<file path="src/rtl/uart_byte_collector.sv">
// Assembles sampler bit pulses into bytes and queues good frames in a small FWFT FIFO.
// Bad frames and overruns are reported through err_pulse, err_cnt and a sticky overrun flag.
module uart_byte_collector #(
    parameter int unsigned FIFO_DEPTH = 4
) (
    input  logic                          clk,
    input  logic                          rst,
    input  logic                          align,
    input  logic                          bit_valid,
    input  logic                          bit_data,
    input  logic                          frame_done,
    input  logic                          framing_error,
    output logic [7:0]                    m_data,
    output logic                          m_valid,
    input  logic                          m_ready,
    output logic [$clog2(FIFO_DEPTH):0]   fill,
    output logic                          err_pulse,
    output logic                          overrun,
    input  logic                          clr_err,
    output logic [7:0]                    err_cnt
);

    localparam int unsigned AW = $clog2(FIFO_DEPTH);
    localparam int unsigned FW = AW + 1;
    localparam logic [FW-1:0] FULL_CNT = FW'(FIFO_DEPTH);

    typedef enum logic [1:0] {IDLE, COLLECT, COMPLETE} state_t;

    state_t        state;
    logic [3:0]    bit_cnt;
    logic [7:0]    shreg;
    logic          bad;
    logic [7:0]    mem [FIFO_DEPTH];
    logic [AW-1:0] wr_ptr;
    logic [AW-1:0] rd_ptr;

    logic frame_good;
    logic push_req;
    logic bad_frame;
    logic full;
    logic pop;
    logic push_ok;
    logic drop;
    logic [7:0] err_base;

    always_comb begin
        frame_good = (state == COMPLETE) && !framing_error && !bad;
        push_req   = frame_done && frame_good;
        bad_frame  = frame_done && !frame_good;
        full       = (fill == FULL_CNT);
        m_valid    = (fill != '0);
        m_data     = mem[rd_ptr];
        pop        = m_valid && m_ready;
        // A pop in the same cycle frees the slot the push needs.
        push_ok    = push_req && (!full || pop);
        drop       = push_req && full && !pop;
        err_base   = clr_err ? 8'd0 : err_cnt;
    end

    always_ff @(posedge clk or posedge rst) begin
        if (rst) begin
            state   <= IDLE;
            bit_cnt <= 4'd0;
            shreg   <= 8'd0;
            bad     <= 1'b0;
        end else if (align) begin
            state   <= COLLECT;
            bit_cnt <= 4'd0;
            bad     <= 1'b0;
        end else if (frame_done) begin
            state <= IDLE;
            bad   <= 1'b0;
        end else if (bit_valid) begin
            case (state)
                COLLECT: begin
                    shreg   <= {bit_data, shreg[7:1]};
                    bit_cnt <= bit_cnt + 4'd1;
                    if (bit_cnt == 4'd7) begin
                        state <= COMPLETE;
                    end
                end
                COMPLETE: bad <= 1'b1;
                default: ;
            endcase
        end
    end

    always_ff @(posedge clk or posedge rst) begin
        if (rst) begin
            for (int i = 0; i < int'(FIFO_DEPTH); i++) begin
                mem[i] <= 8'd0;
            end
            wr_ptr <= '0;
            rd_ptr <= '0;
            fill   <= '0;
        end else begin
            if (push_ok) begin
                mem[wr_ptr] <= shreg;
                wr_ptr      <= wr_ptr + AW'(1);
            end
            if (pop) begin
                rd_ptr <= rd_ptr + AW'(1);
            end
            if (push_ok && !pop) begin
                fill <= fill + FW'(1);
            end else if (pop && !push_ok) begin
                fill <= fill - FW'(1);
            end
        end
    end

    always_ff @(posedge clk or posedge rst) begin
        if (rst) begin
            err_pulse <= 1'b0;
            overrun   <= 1'b0;
            err_cnt   <= 8'd0;
        end else begin
            err_pulse <= bad_frame || drop;
            // Clear takes effect first so a coincident error still registers.
            overrun   <= (overrun && !clr_err) || drop;
            if (bad_frame && err_base != 8'hFF) begin
                err_cnt <= err_base + 8'd1;
            end else begin
                err_cnt <= err_base;
            end
        end
    end

endmodule

</file>
<file path="config.mk">
export PLATFORM = asap7
export DESIGN_NAME = uart_byte_collector
export DESIGN_NICKNAME = d
export VERILOG_FILES = /design/src/rtl/uart_byte_collector.sv
export SDC_FILE = /design/constraint.sdc
export NUM_CORES = 1
export LEC_CHECK = 0
export BUFFER_PORTS_ARGS = -buffer_cell BUFx3_ASAP7_75t_R
export CELL_PAD_IN_SITES_DETAIL_PLACEMENT = 0
export CELL_PAD_IN_SITES_GLOBAL_PLACEMENT = 1
export CORE_MARGIN = 3
export CORE_UTILIZATION = 44
export CORNER = BC
export DETAILED_ROUTE_END_ITERATION = 8
export GPL_TIMING_DRIVEN = 0
export HOLD_SLACK_MARGIN = 6.0
export MAX_ROUTING_LAYER = M5
export PLACE_DENSITY = 0.76
export RECOVER_POWER = 100
export SETUP_SLACK_MARGIN = 50.0
export SLEW_MARGIN = 5
export SYNTH_ARGS = -nofsm -noshare
export SYNTH_HDL_FRONTEND = slang
export SYNTH_SLANG_ARGS = --single-unit
export TNS_END_PERCENT = 50
</file>
<file path="constraint.sdc">
# times in ps, capacitances in fF
create_clock -name clk -period 200 [get_ports clk]
set_input_delay 20 -clock clk [delete_from_list [all_inputs] [get_ports clk]]
set_output_delay 20 -clock clk [all_outputs]
set_load 2 [all_outputs]
</file>
==> impl_summary.md, run 1 <==
Yosys
In this run, synthesis produced a sequential element count of 64. After synthesis the cells add up to 48.9 um2. The cell with the most instances after synthesis is DFFASRHQNx1_ASAP7_75t_R.

The main combinational cell family by area after synthesis is simple AND/OR/NAND/NOR gates. The commonest cells after synthesis are DFFASRHQNx1_ASAP7_75t_R, INVx1_ASAP7_75t_R, AOI21x1_ASAP7_75t_R, AND2x2_ASAP7_75t_R, NAND2x1_ASAP7_75t_R. The largest total area in the synthesized netlist belongs to DFFASRHQNx1_ASAP7_75t_R. For this run, the number of Yosys warnings is 1.

In the synthesized netlist, the number of instances is 327. After Yosys synthesis, and, or, nand and nor cells account for a little over a fifth of the synthesized area. The synthesized netlist devotes 17.5% of its cell area to compound gates. The xor/xnor share of the synthesized area is under 10%. The share of synthesized area in the top cell type comes to 49.6%. Sorting the synthesized cells by area gives the leading types as DFFASRHQNx1_ASAP7_75t_R, AOI21x1_ASAP7_75t_R, AND2x2_ASAP7_75t_R. Summing the areas of all fa, ha and maj instances in the mapped netlist gives less than 1% of the synthesized area. Synthesis instantiated 35 different standard cells from the library. The sequential area share after synthesis is 49.6%. The most used flip-flop cell after synthesis is DFFASRHQNx1_ASAP7_75t_R. In the synthesized netlist the async set-or-reset flop fraction comes to 100%. In this run the mean area of a mapped cell was 0.150 um2.

Timing
Setup repair after global routing could not meet its margin everywhere. The final setup violation count is 10. The worst clock skew is 3.38 ps. Across all setup checks in the final design, the least slack found is -6.42 ps. The routed design could run at a clock period as short as 206 ps. The portion of the clock cycle consumed by the worst path in the final layout is 103%. On the final layout, the worst hold slack is just under 9 ps. The highest achievable clock rate is 4840 MHz. At the pin with the least slew margin, the transition time is 186 ps. The hold violation total from the final report is 0. The final number of max-transition violations is 0. Headroom to the max-slew limit came out at 41.9%.

Floorplanning
The overall die width is 16.5 um. During I/O placement, the number of pins put on the boundary was 31. The row count is 38. The total core area is 107 um2. The die boundary height is 16.5 um. The floorplan step defined a die boundary enclosing 274 um2. The starting utilization of the core area is 45.5%.

Drt
The DRC marker count from the first detailed-route iteration is 57. After detailed routing, the wire length on M2 is 420 um. The wire length after detailed routing is approximately 1.0 mm. The number of iterations in the first detailed-routing pass is 4.

The top routing layer in use is M5. The number of vias per cell is 6.17. The count of unresolved DRC violations after routing is 0. Summed over all nets, wire length on M4 after detailed routing comes to 82 um. Dividing the detail-routed wire length by the instance count gives about 1.8 um. The detail route stage leaves a number of antenna-violating nets equal to 0. The routed design uses between 400 and 500 um of M3 wire. The number of vias in the routed layout is 3444.

Critical path
The critical path's slowest cell is DFFASRHQNx1_ASAP7_75t_R. In this run the critical register-to-register path is captured at fill[2]$_DFFE_PP0P_. The worst setup path is captured at an output pin. The critical path launch point is rd_ptr[0]$_DFFE_PP0P_. Walking the worst path, the cells encountered are BUFx6f > BUFx12f > NAND2x1 > OA211x2 > AO21x1 > BUFx3. In this run the critical register-to-register path is launched from fill[0]$_DFFE_PP0P_. Along the worst path, the maximum fanout reaches 5.

Data on the critical path is required at its endpoint by 180 ps. Measured in cells, the most critical reg-to-reg path has a length of 9. The critical path startpoint category is a flop. In this design, the stage delay of the slowest critical-path cell is 45 ps. The arrival time at the worst endpoint is between 150 and 200 ps.

Across all register-to-register paths, the minimum setup slack is -5 ps. The critical path is of the flop to output pin type. In this run the worst setup path terminates at m_data[5].

GRT
Entering global routing, the biggest net connects 36 pins. The via count of the first global-routing pass was 3156. The total overflow reported by the global router is 0. The first global-routing pass estimated 1.64 mm of wire. Across every metal layer, demand over resource in global routing totals a little under 6%.

Layout
The area growth from synthesis to layout is 33.8%. The utilization of the core after routing is about three fifths. After the last flow step, the layout net total stands at 487. The post-route netlist has between 40% and 50% of its cells at a drive strength greater than 1. The number of diodes is 0.

Clock tree
The number of clock buffers added by TritonCTS is 9. The clock tree from TritonCTS is done. The clock tree synthesis step divided the H-tree into 3 levels.

The CTS sink count is 64. The buffer depth of the longest clock path is 2. The clock network latency to the later pin of the worst-skew pair is ~45 ps.

The CTS root buffer is BUFx2_ASAP7_75t_R. Clock-pin slew was measured on the worst setup and hold paths at 24 ps.

Flow run
Max-cap violations in this run came to 0.

Run status
The run finished, with violations left. The final reports fail on setup timing.

Power and ir drop
The analysis attributes to cell leakage a power of approximately 0.040 uW. IR analysis of the VDD net gives a maximum drop of ~0.011 V. Power spread over the standard cell area amounts to 23700 nW/um2.

Placed design
Once detailed placement completed, the half-perimeter wirelength came to 710 um. The count of input and output buffers is 28. Routability-driven placement finished with a final weighted congestion of about 0.57.

Hold path
The class of the worst hold path is primary input to flop.
[layout by cell type, fill, tap and decap left out, types with 6 or more instances in the layout]
cell | Yosys | layout
DFFASRHQNx1_ASAP7_75t_R | 64 | 64
XNOR2x2_ASAP7_75t_R | 8 | 8
BUFx2_ASAP7_75t_R | 11 | 44
NOR2x1_ASAP7_75t_R | 11 | 11
AND4x1_ASAP7_75t_R | 13 | 11
AND2x4_ASAP7_75t_R | 0 | 13
OR4x1_ASAP7_75t_R | 5 | 6
TIEHIx1_ASAP7_75t_R | 1 | 64
OA21x2_ASAP7_75t_R | 9 | 9
NAND2x1_ASAP7_75t_R | 23 | 15
AO21x1_ASAP7_75t_R | 18 | 18
NAND2x2_ASAP7_75t_R | 0 | 8
AND2x2_ASAP7_75t_R | 30 | 17
BUFx6f_ASAP7_75t_R | 2 | 26
INVx1_ASAP7_75t_R | 45 | 37
OA211x2_ASAP7_75t_R | 10 | 10
BUFx3_ASAP7_75t_R | 3 | 28
AOI21x1_ASAP7_75t_R | 34 | 34
[stage by stage]
step	cells	power [uW]	cell area [um2]	TNS, ps	setup WS (ps)
floorplan	390	891	52.6	-6.28	-6.28
global placement	494	1060	57.3	-39.2	-16.1
detailed placement	495	1060	57.6	-44.1	-17.4
CTS	546	1550	64.1	-53.5	-7.10
global route	558	1600	65.5	-132	-14.1
finish	558	1550	65.5	-49.4	-6.42
[timing repair]
item                                    in CTS  in global routing
cloned                                       3                  0
endpoints found under the setup margin      74                 79
setup buffers                               20                 11
pin swaps                                   43                 36
gates resized for setup                     41                 28
hold buffers                                12                  1
endpoints found under the hold margin       47                  1
[cells by family after synthesis]
kind of cell,count (synthesis)
XOR/XNOR,12
flip-flops,64
buffers and inverters,61
AO/OA/AOI/OAI,78
AND/OR/NAND/NOR,110
other,1
adder cells (fa/ha/maj),1
[worst max-delay path, delay by kind of cell, from the launching register on]
family          cells  cell delay [ps]
flops               1               45
buf+inv             3               44
compound gates      2               43
simple gates        1                6
[where the power goes]
group | internal [uW] | switching [uW] | leakage [uW] | total (uW)
Sequential | 430 | 54.9 | 0.00758 | 485
Combinational | 384 | 318 | 0.0315 | 702
Clock | 191 | 171 | 0.00132 | 362
[final cells by class]
type	instances	area, um2
fill	589	42.0
sequential	64	24.3
multi-input combinational	201	22.9
timing repair buffer	76	7.32
tie	64	2.80
tap	76	2.22
buffer	16	2.14
inverter	45	2.13
clock buffer	15	1.66
clock inverter	1	0.0729
[worst min-delay path by stage]
stage | start | to | cells past startpoint
global placement | clr_err | overrun$_DFF_PP0_ | 2
CTS | clr_err | overrun$_DFF_PP0_ | 4
detailed placement | clr_err | overrun$_DFF_PP0_ | 2
global route | clr_err | err_cnt[7]$_DFF_PP0_ | 4
floorplan | align | state[0]$_DFFE_PP0P_ | 1
finish | clr_err | err_cnt[7]$_DFF_PP0_ | 4
[metal layers]
metal  up-vias  global-route usage, %
M4          25                   1.97
M2        1959                   9.88
M5           0                   1.18
M3         145                   8.74
M1        1315                      -
M7           -                      -
M6           0                      -
[registers in the layout (all words and copies together), names as in the netlist]
register	cells
mem	32
err_cnt	8
shreg	8
bit_cnt	4
fill	3
rd_ptr	2
state	2
wr_ptr	2
bad	1
err_pulse	1
overrun	1
Power figures use the tool's default switching activity.
==> run 2: changes to the inputs <==
PLACE_DENSITY = 0.88   (was 0.76)
==> run 2 against run 1 <==
Effect of this change: the run still ends with setup timing unresolved; via count shrank 3.8%; first-iteration DRC count shrank 1.8%; clock power shrank 2%; clock-buffer cell count is the same; maximum frequency shrank 0.35%; core utilization shrank 1.1 points; critical endpoint is now m_data[6]; largest cell class unchanged.
==> impl_summary.md, run 2 (synthesis gave the netlist of run 1 again) <==
Power and ir drop
The leakage power figure came to 0.0390 uW (-3.4%). The total power consumption of the routed design is 1510 uW (-2.7%). The highest ir drop seen on vdd came to 0.0117 V (+5.0%). The areal power density over the cells came to 23400 nW/um2 (-0.87%).

Flow run
The max-cap check violation count is 0 (unchanged).

Layout
The register cell area after layout came to 24.3 um2 (unchanged). The number of nets at the end of the flow was 478 (-1.8%). The flip-flop count of the largest register after layout is 32 (unchanged). The final non-filler cell area is 64.3 um2 (-1.8%).

The largest registers in the layout are mem x32, err_cnt x8, shreg x8. The utilization of the core after routing is 59.8% (-1.1 points). The area taken by multi-input logic gates is 22.7 um2 (-0.89%). The number of fill cells is 560 (-4.9%).

The number of diodes is 0 (unchanged). The register name with the most flops is mem. Leaving out fill and tap cells, the most frequent cells in the layout are DFFASRHQNx1_ASAP7_75t_R, TIEHIx1_ASAP7_75t_R, BUFx2_ASAP7_75t_R. The share of layout cells above drive strength 1 was 40.0% (-1.5 points). From synthesis to final layout, the design area changed by 31.4%.

Floorplanning
The total core area is 107 um2 (unchanged). The row count is 38 (unchanged). The overall die width is 16.5 um (unchanged). The die boundary height is 16.5 um (unchanged). The die area is 274 um2 (unchanged). The starting utilization of the core area was 45.5% (unchanged).

The number of top-level design ports is 31 (unchanged).

Drt
The count of unresolved DRC violations after routing is 0 (unchanged). The wire length per cell is 1.74 um (-5.0%). The number of vias per cell is 6.03 (-2.3%). The number of vias in the routed layout was 3312 (-3.8%).

The number of iterations in the first detailed-routing pass is 3 (-1). The wire length after detailed routing is 956 um (-6.5%). The DRC marker count from the first detailed-route iteration is 56 (-1.8%). The final antenna-violating net count is 0 (unchanged).

Critical path
The signal on the critical path passes through BUFx6f > BUFx12f > NAND2x1 > OA211x2 > AO21x1 > BUFx3. The worst path required time is 180 ps (about the same). The maximum net fanout on the critical path is 6 (+1).

The maximum single-stage delay on the critical path is 46 ps (about the same). The largest individual stage delay along the critical path comes from the cell DFFASRHQNx1_ASAP7_75t_R. The worst setup path is launched from a flop.

The arrival time at the worst endpoint is 187 ps (about the same). The worst setup path is captured at an output pin. The setup path with the least slack is of type flop to output pin.

Clock tree
The buffer depth of the longest clock path is 2 (unchanged). The number of buffers created by CTS is 9 (unchanged). The number of H-tree levels is 3 (unchanged). The clock tree from TritonCTS is done. The clock slew at the register clock pins of the worst setup and hold paths is 25 ps (+2 ps).

The CTS root buffer is BUFx2_ASAP7_75t_R. The CTS sink count was 64 (unchanged). The clock network latency to the later pin of the worst-skew pair is 45 ps (about the same).

Timing
The final-layout worst hold slack was 9.39 ps (+0.502 ps). The slew at the pin closest to its max-slew limit is 152 ps (-33.6 ps). The final number of max-transition violations is 0 (unchanged). The worst slew slack as a fraction of its limit was 52.4% (+11 points).

The clock period minus final worst setup slack is 207 ps (+0.735 ps). The worst clock skew was 3.57 ps (+0.191 ps). The highest achievable clock rate is 4830 MHz (-0.35%).

The hold violation total from the final report came to 0 (unchanged). Setup repair after global routing could not meet its margin everywhere. The portion of the clock cycle consumed by the worst path in the final layout is 104% (+0.37 points). The final setup violation count came to 9 (-1). The worst path setup slack after routing came to -7.15 ps (-0.735 ps).

Placed design
The placement-stage cell area was 57.6 um2 (unchanged). The worst setup slack after placement was -19.3 ps (-1.94 ps). The count of input and output buffers came to 28 (unchanged). The total half-perimeter wirelength after legalization and detailed placement is 685 um (-3.5%). The weighted congestion reported at the end of routability-driven placement was 0.581 (+1.7%).

Hold path
The class of the worst hold path is primary input to flop.

Run status
The final reports fail on setup timing. The flow ran to the end, but the final reports show violations.

GRT
The global-route wire length before repair came to 1.55 mm (-5.2%). The global-route usage over all layers came to 5.51% (-0.31 points). The total overflow reported by the global router is 0 (unchanged). The largest net degree at the start of global routing was 43 (+19%). The via count of the first global-routing pass was 3096 (-1.9%).
[run 2: final timing paths]
path	start	to	slack, ps	cells past startpoint
min reg2reg	overrun$_DFF_PP0_	overrun$_DFF_PP0_	38	1
max in group asynchronous	rst	fill[2]$_DFFE_PP0P_	59	5
max	rd_ptr[0]$_DFFE_PP0P_	m_data[6]	-7	6
min	clr_err	err_cnt[7]$_DFF_PP0_	9	4
max reg2reg	fill[1]$_DFFE_PP0P_	fill[2]$_DFFE_PP0P_	-7	9
min in group asynchronous	rst	bit_cnt[0]$_DFFE_PP0P_	28	4
[run 2: metal layers]
metal | wire (um) | share of wire [%] | GRT usage [%]
M7 | 0 | 0 | -
M6 | 0 | 0 | -
M5 | 23 | 2.4 | 1.23
M4 | 103 | 11 | 2.18
M3 | 477 | 50 | 8.43
M2 | 352 | 37 | 8.79
[run 2: layout make-up]
type	instances	area share, %
sequential	64	37.7
multi-input combinational	201	35.3
timing repair buffer	67	9.82
tie	64	4.35
buffer	16	3.51
tap	76	3.45
inverter	45	3.24
clock buffer	15	2.52
clock inverter	1	0.113
[run 2: where the power goes]
part | internal (uW) | switching (uW) | total [uW]
sequential | 430 | 57.3 | 487
combinational | 366 | 299 | 664
clock | 186 | 169 | 356
[run 2: timing repair]
action / in CTS / in global routing
setup endpoints to repair: 75 / 78
gates cloned: 2 / 0
hold endpoints to repair: 42 / 2
pin swaps: 39 / 32
gates resized for setup: 40 / 20
setup buffers: 17 / 5
hold buffers: 13 / 1
[run 2: worst max-delay path, delay by kind of cell (launching register included)]
family / cells / cell delay (ps)
simple gates: 1 / 5
compound gates: 2 / 41
flops: 1 / 46
buf+inv: 3 / 46
[run 2: metrics by stage]
stage / std cells / TNS [ps]
after floorplan: 390 / -6.28
after global placement: 494 / -41.8
after detailed placement: 495 / -64.7
after CTS: 543 / -63.2
after global routing: 549 / -167
final: 549 / -58.8
==> run 3: changes to the inputs <==
CORE_UTILIZATION = 34   (was 44)
PLACE_DENSITY = 0.72   (was 0.88)
RECOVER_POWER = default   (was 100)
clock period = 260 ps   (was 200 ps; I/O delays follow)
==> run 3 against run 2 <==
Effect of this change: the flow now finishes without violations; routed wire length grew 3.0%; die area grew 18%; clock skew shrank 1.3 ps; flip-flop and latch count is the same; power shrank 20%; non-clock buffer count shrank 14; via count shrank 2.5%; global-route usage shrank 0.64 points; setup slack gained 55 ps; clock-buffer cell count shrank 2; critical path type unchanged; critical path depth is the same.
==> impl_summary.md, run 3 (synthesis gave the netlist of run 1 again) <==
Clock tree
The CTS root buffer is BUFx4_ASAP7_75t_R. The buffer depth of the longest clock path is 2 (unchanged). The clock slew at the register clock pins of the worst setup and hold paths is 16 ps (-9 ps). The CTS sink count is 64 (unchanged).

The clock network latency to the later pin of the worst-skew pair is 46 ps (about the same). The number of H-tree levels was 3 (unchanged). The clock tree from TritonCTS is done. The number of buffers created by CTS is 9 (unchanged).

Layout
The number of fill cells was 702 (+25%). In the layout the commonest cells are DFFASRHQNx1_ASAP7_75t_R, TIEHIx1_ASAP7_75t_R, BUFx3_ASAP7_75t_R. The area taken by multi-input logic gates is 21.5 um2 (-5.1%). The final standard cell count with taps included and fillers excluded is 545 (-0.73%). The share of layout cells above drive strength 1 came to 35.5% (-4.4 points). From synthesis to final layout, the design area changed by 26.1%. The number of nets at the end of the flow was 464 (-2.9%). The flip-flop count of the largest register after layout is 32 (unchanged). The largest registers in the layout are mem x32, err_cnt x8, shreg x8. The number of diodes came to 0 (unchanged). The register name with the most flops is mem. The register cell area after layout is 24.3 um2 (unchanged).

Timing
Derived from the worst setup path, the maximum achievable clock frequency is roughly 4700 MHz. The final setup violation count is 0 (-9). The final number of max-transition violations is 0 (unchanged). The slew at the pin closest to its max-slew limit came to 87.0 ps (-65.3 ps).

The worst path setup slack after routing was 48.1 ps (+55.3 ps). The worst clock skew was 2.25 ps (-1.32 ps). The hold violation total from the final report is 0 (unchanged).

The portion of the clock cycle consumed by the worst path in the final layout is roughly four fifths. Setup repair after global routing could not meet its margin everywhere. Counting I/O delays and the setup requirement, the final critical path takes 212 ps. The summed negative setup slack over all endpoints is 0 ps (+58.8 ps). The worst slew slack as a fraction of its limit is 72.8% (+20 points).

Critical path
STA classifies the critical path endpoint as an output pin. The maximum net fanout on the critical path is 5 (-1). The arrival time at the worst endpoint is 186 ps (about the same). The type of the setup path with the least slack is flop to output pin.

The worst path required time is 234 ps (+54 ps). The critical path startpoint category is a flop. The worst reg2reg path depth was 9 (unchanged).

Drt
The DRC marker count from the first detailed-route iteration is 45 (-20%). The final antenna-violating net count is 0 (unchanged). The count of unresolved DRC violations after routing is 0 (unchanged). The wire length per cell is 1.81 um (+3.8%). The number of vias in the routed layout is 3228 (-2.5%).

The number of iterations in the first detailed-routing pass came to 4 (+1). The wire length after detailed routing is 985 um (+3.0%). The number of vias per cell is 5.92 (-1.8%).

Hold path
The hold path depth came to 3 (-1). The worst hold path belongs to the class primary input to flop.

Floorplanning
The row count came to 43 (+13%). The overall die width is 18.0 um (+8.8%). The die area is 324 um2 (+18%). The number of top-level design ports was 31 (unchanged). The total core area was 139 um2 (+29%). The starting utilization of the core area was 35.3% (-10 points). The die boundary height is 18.0 um (+8.8%).

Placed design
The total half-perimeter wirelength after legalization and detailed placement is 736 um (+7.4%). The count of placed standard cells including taps came to 505 (+2.0%). The count of input and output buffers is 28 (unchanged). The worst setup slack after placement is 38.3 ps (+57.6 ps).

The weighted congestion reported at the end of routability-driven placement was 0.554 (-4.7%).

Power and ir drop
The leakage power figure is 0.0350 uW (-10%). The highest ir drop seen on vdd is 0.00443 V (-62%). The areal power density over the cells was 19500 nW/um2 (-17%).

GRT
The total overflow reported by the global router came to 0 (unchanged). The global-route wire length before repair is 1.55 mm (about the same). The largest net degree at the start of global routing is 42 (-2.3%).

The global-route usage over all layers came to 4.87% (-0.64 points). The via count of the first global-routing pass is 2897 (-6.4%).

Run status
The flow ran to the end, and the final reports show no timing, DRC or antenna violations.

Flow run
The max-cap check violation count is 0 (unchanged).
==> run 3: per-stage QoR <==
stage	power [uW]	util, %	instance area (um2)	hold WS (ps)
after floorplan	684	-	51.9	27.3
final	1200	44.5	61.7	11.3
after global routing	1240	44.5	61.7	9.25
after global placement	811	41.1	56.9	35.6
after CTS	1200	44.0	61.0	9.41
after detailed placement	815	41.3	57.2	36.1
==> run 3: timing repair <==
action	4_1_cts	5_1_grt
hold buffers	10	0
endpoints found under the setup margin	17	11
cloned	1	0
gates resized for setup	11	2
pin swaps	2	4
setup buffers	6	7
hold endpoints to repair	39	0
==> run 3: layer usage <==
layer | GRT usage (%) | wire (um) | up-vias
M1 | - | - | 1270
M2 | 8.39 | 418 | 1821
M4 | 2.41 | 103 | 17
M3 | 6.85 | 448 | 120
M6 | - | 0 | 0
M7 | - | 0 | -
M5 | 0.656 | 15 | 0
==> run 3: where the power goes <==
group | internal [uW] | switching, uW
clock network | 191 | 143
registers | 332 | 42.3
logic | 268 | 225
==> run 3: cell type report <==
class                   instances  area share [%]
flip-flops and latches         64            39.3
clock buffers                  13            3.00
well taps                      86            4.06
plain buffers                  16            2.84
clock inverters                 3           0.354
multi-input cells             201            34.9
repair buffers                 53            7.73
tie cells                      64            4.54
inverters                      45            3.31
==> run 3: worst max-delay path, cell delays in order (launching register included) <==
cell                     delay (ps)
DFFASRHQNx1_ASAP7_75t_R          44
BUFx6f_ASAP7_75t_R               17
BUFx12f_ASAP7_75t_R              14
NAND2x1_ASAP7_75t_R               6
OA211x2_ASAP7_75t_R              26
AO21x1_ASAP7_75t_R               17
BUFx3_ASAP7_75t_R                14
==> run 3: final timing paths <==
kind | from | to | slack, ps
min in group asynchronous | rst | bit_cnt[2]$_DFFE_PP0P_ | 17
max in group asynchronous | rst | mem[20]$_DFFE_PP0P_ | 179
worst min register to register | overrun$_DFF_PP0_ | overrun$_DFF_PP0_ | 39
worst max register to register | fill[0]$_DFFE_PP0P_ | fill[2]$_DFFE_PP0P_ | 54
worst min-delay path | m_ready | fill[2]$_DFFE_PP0P_ | 11
worst max-delay path | rd_ptr[0]$_DFFE_PP0P_ | m_data[4] | 48
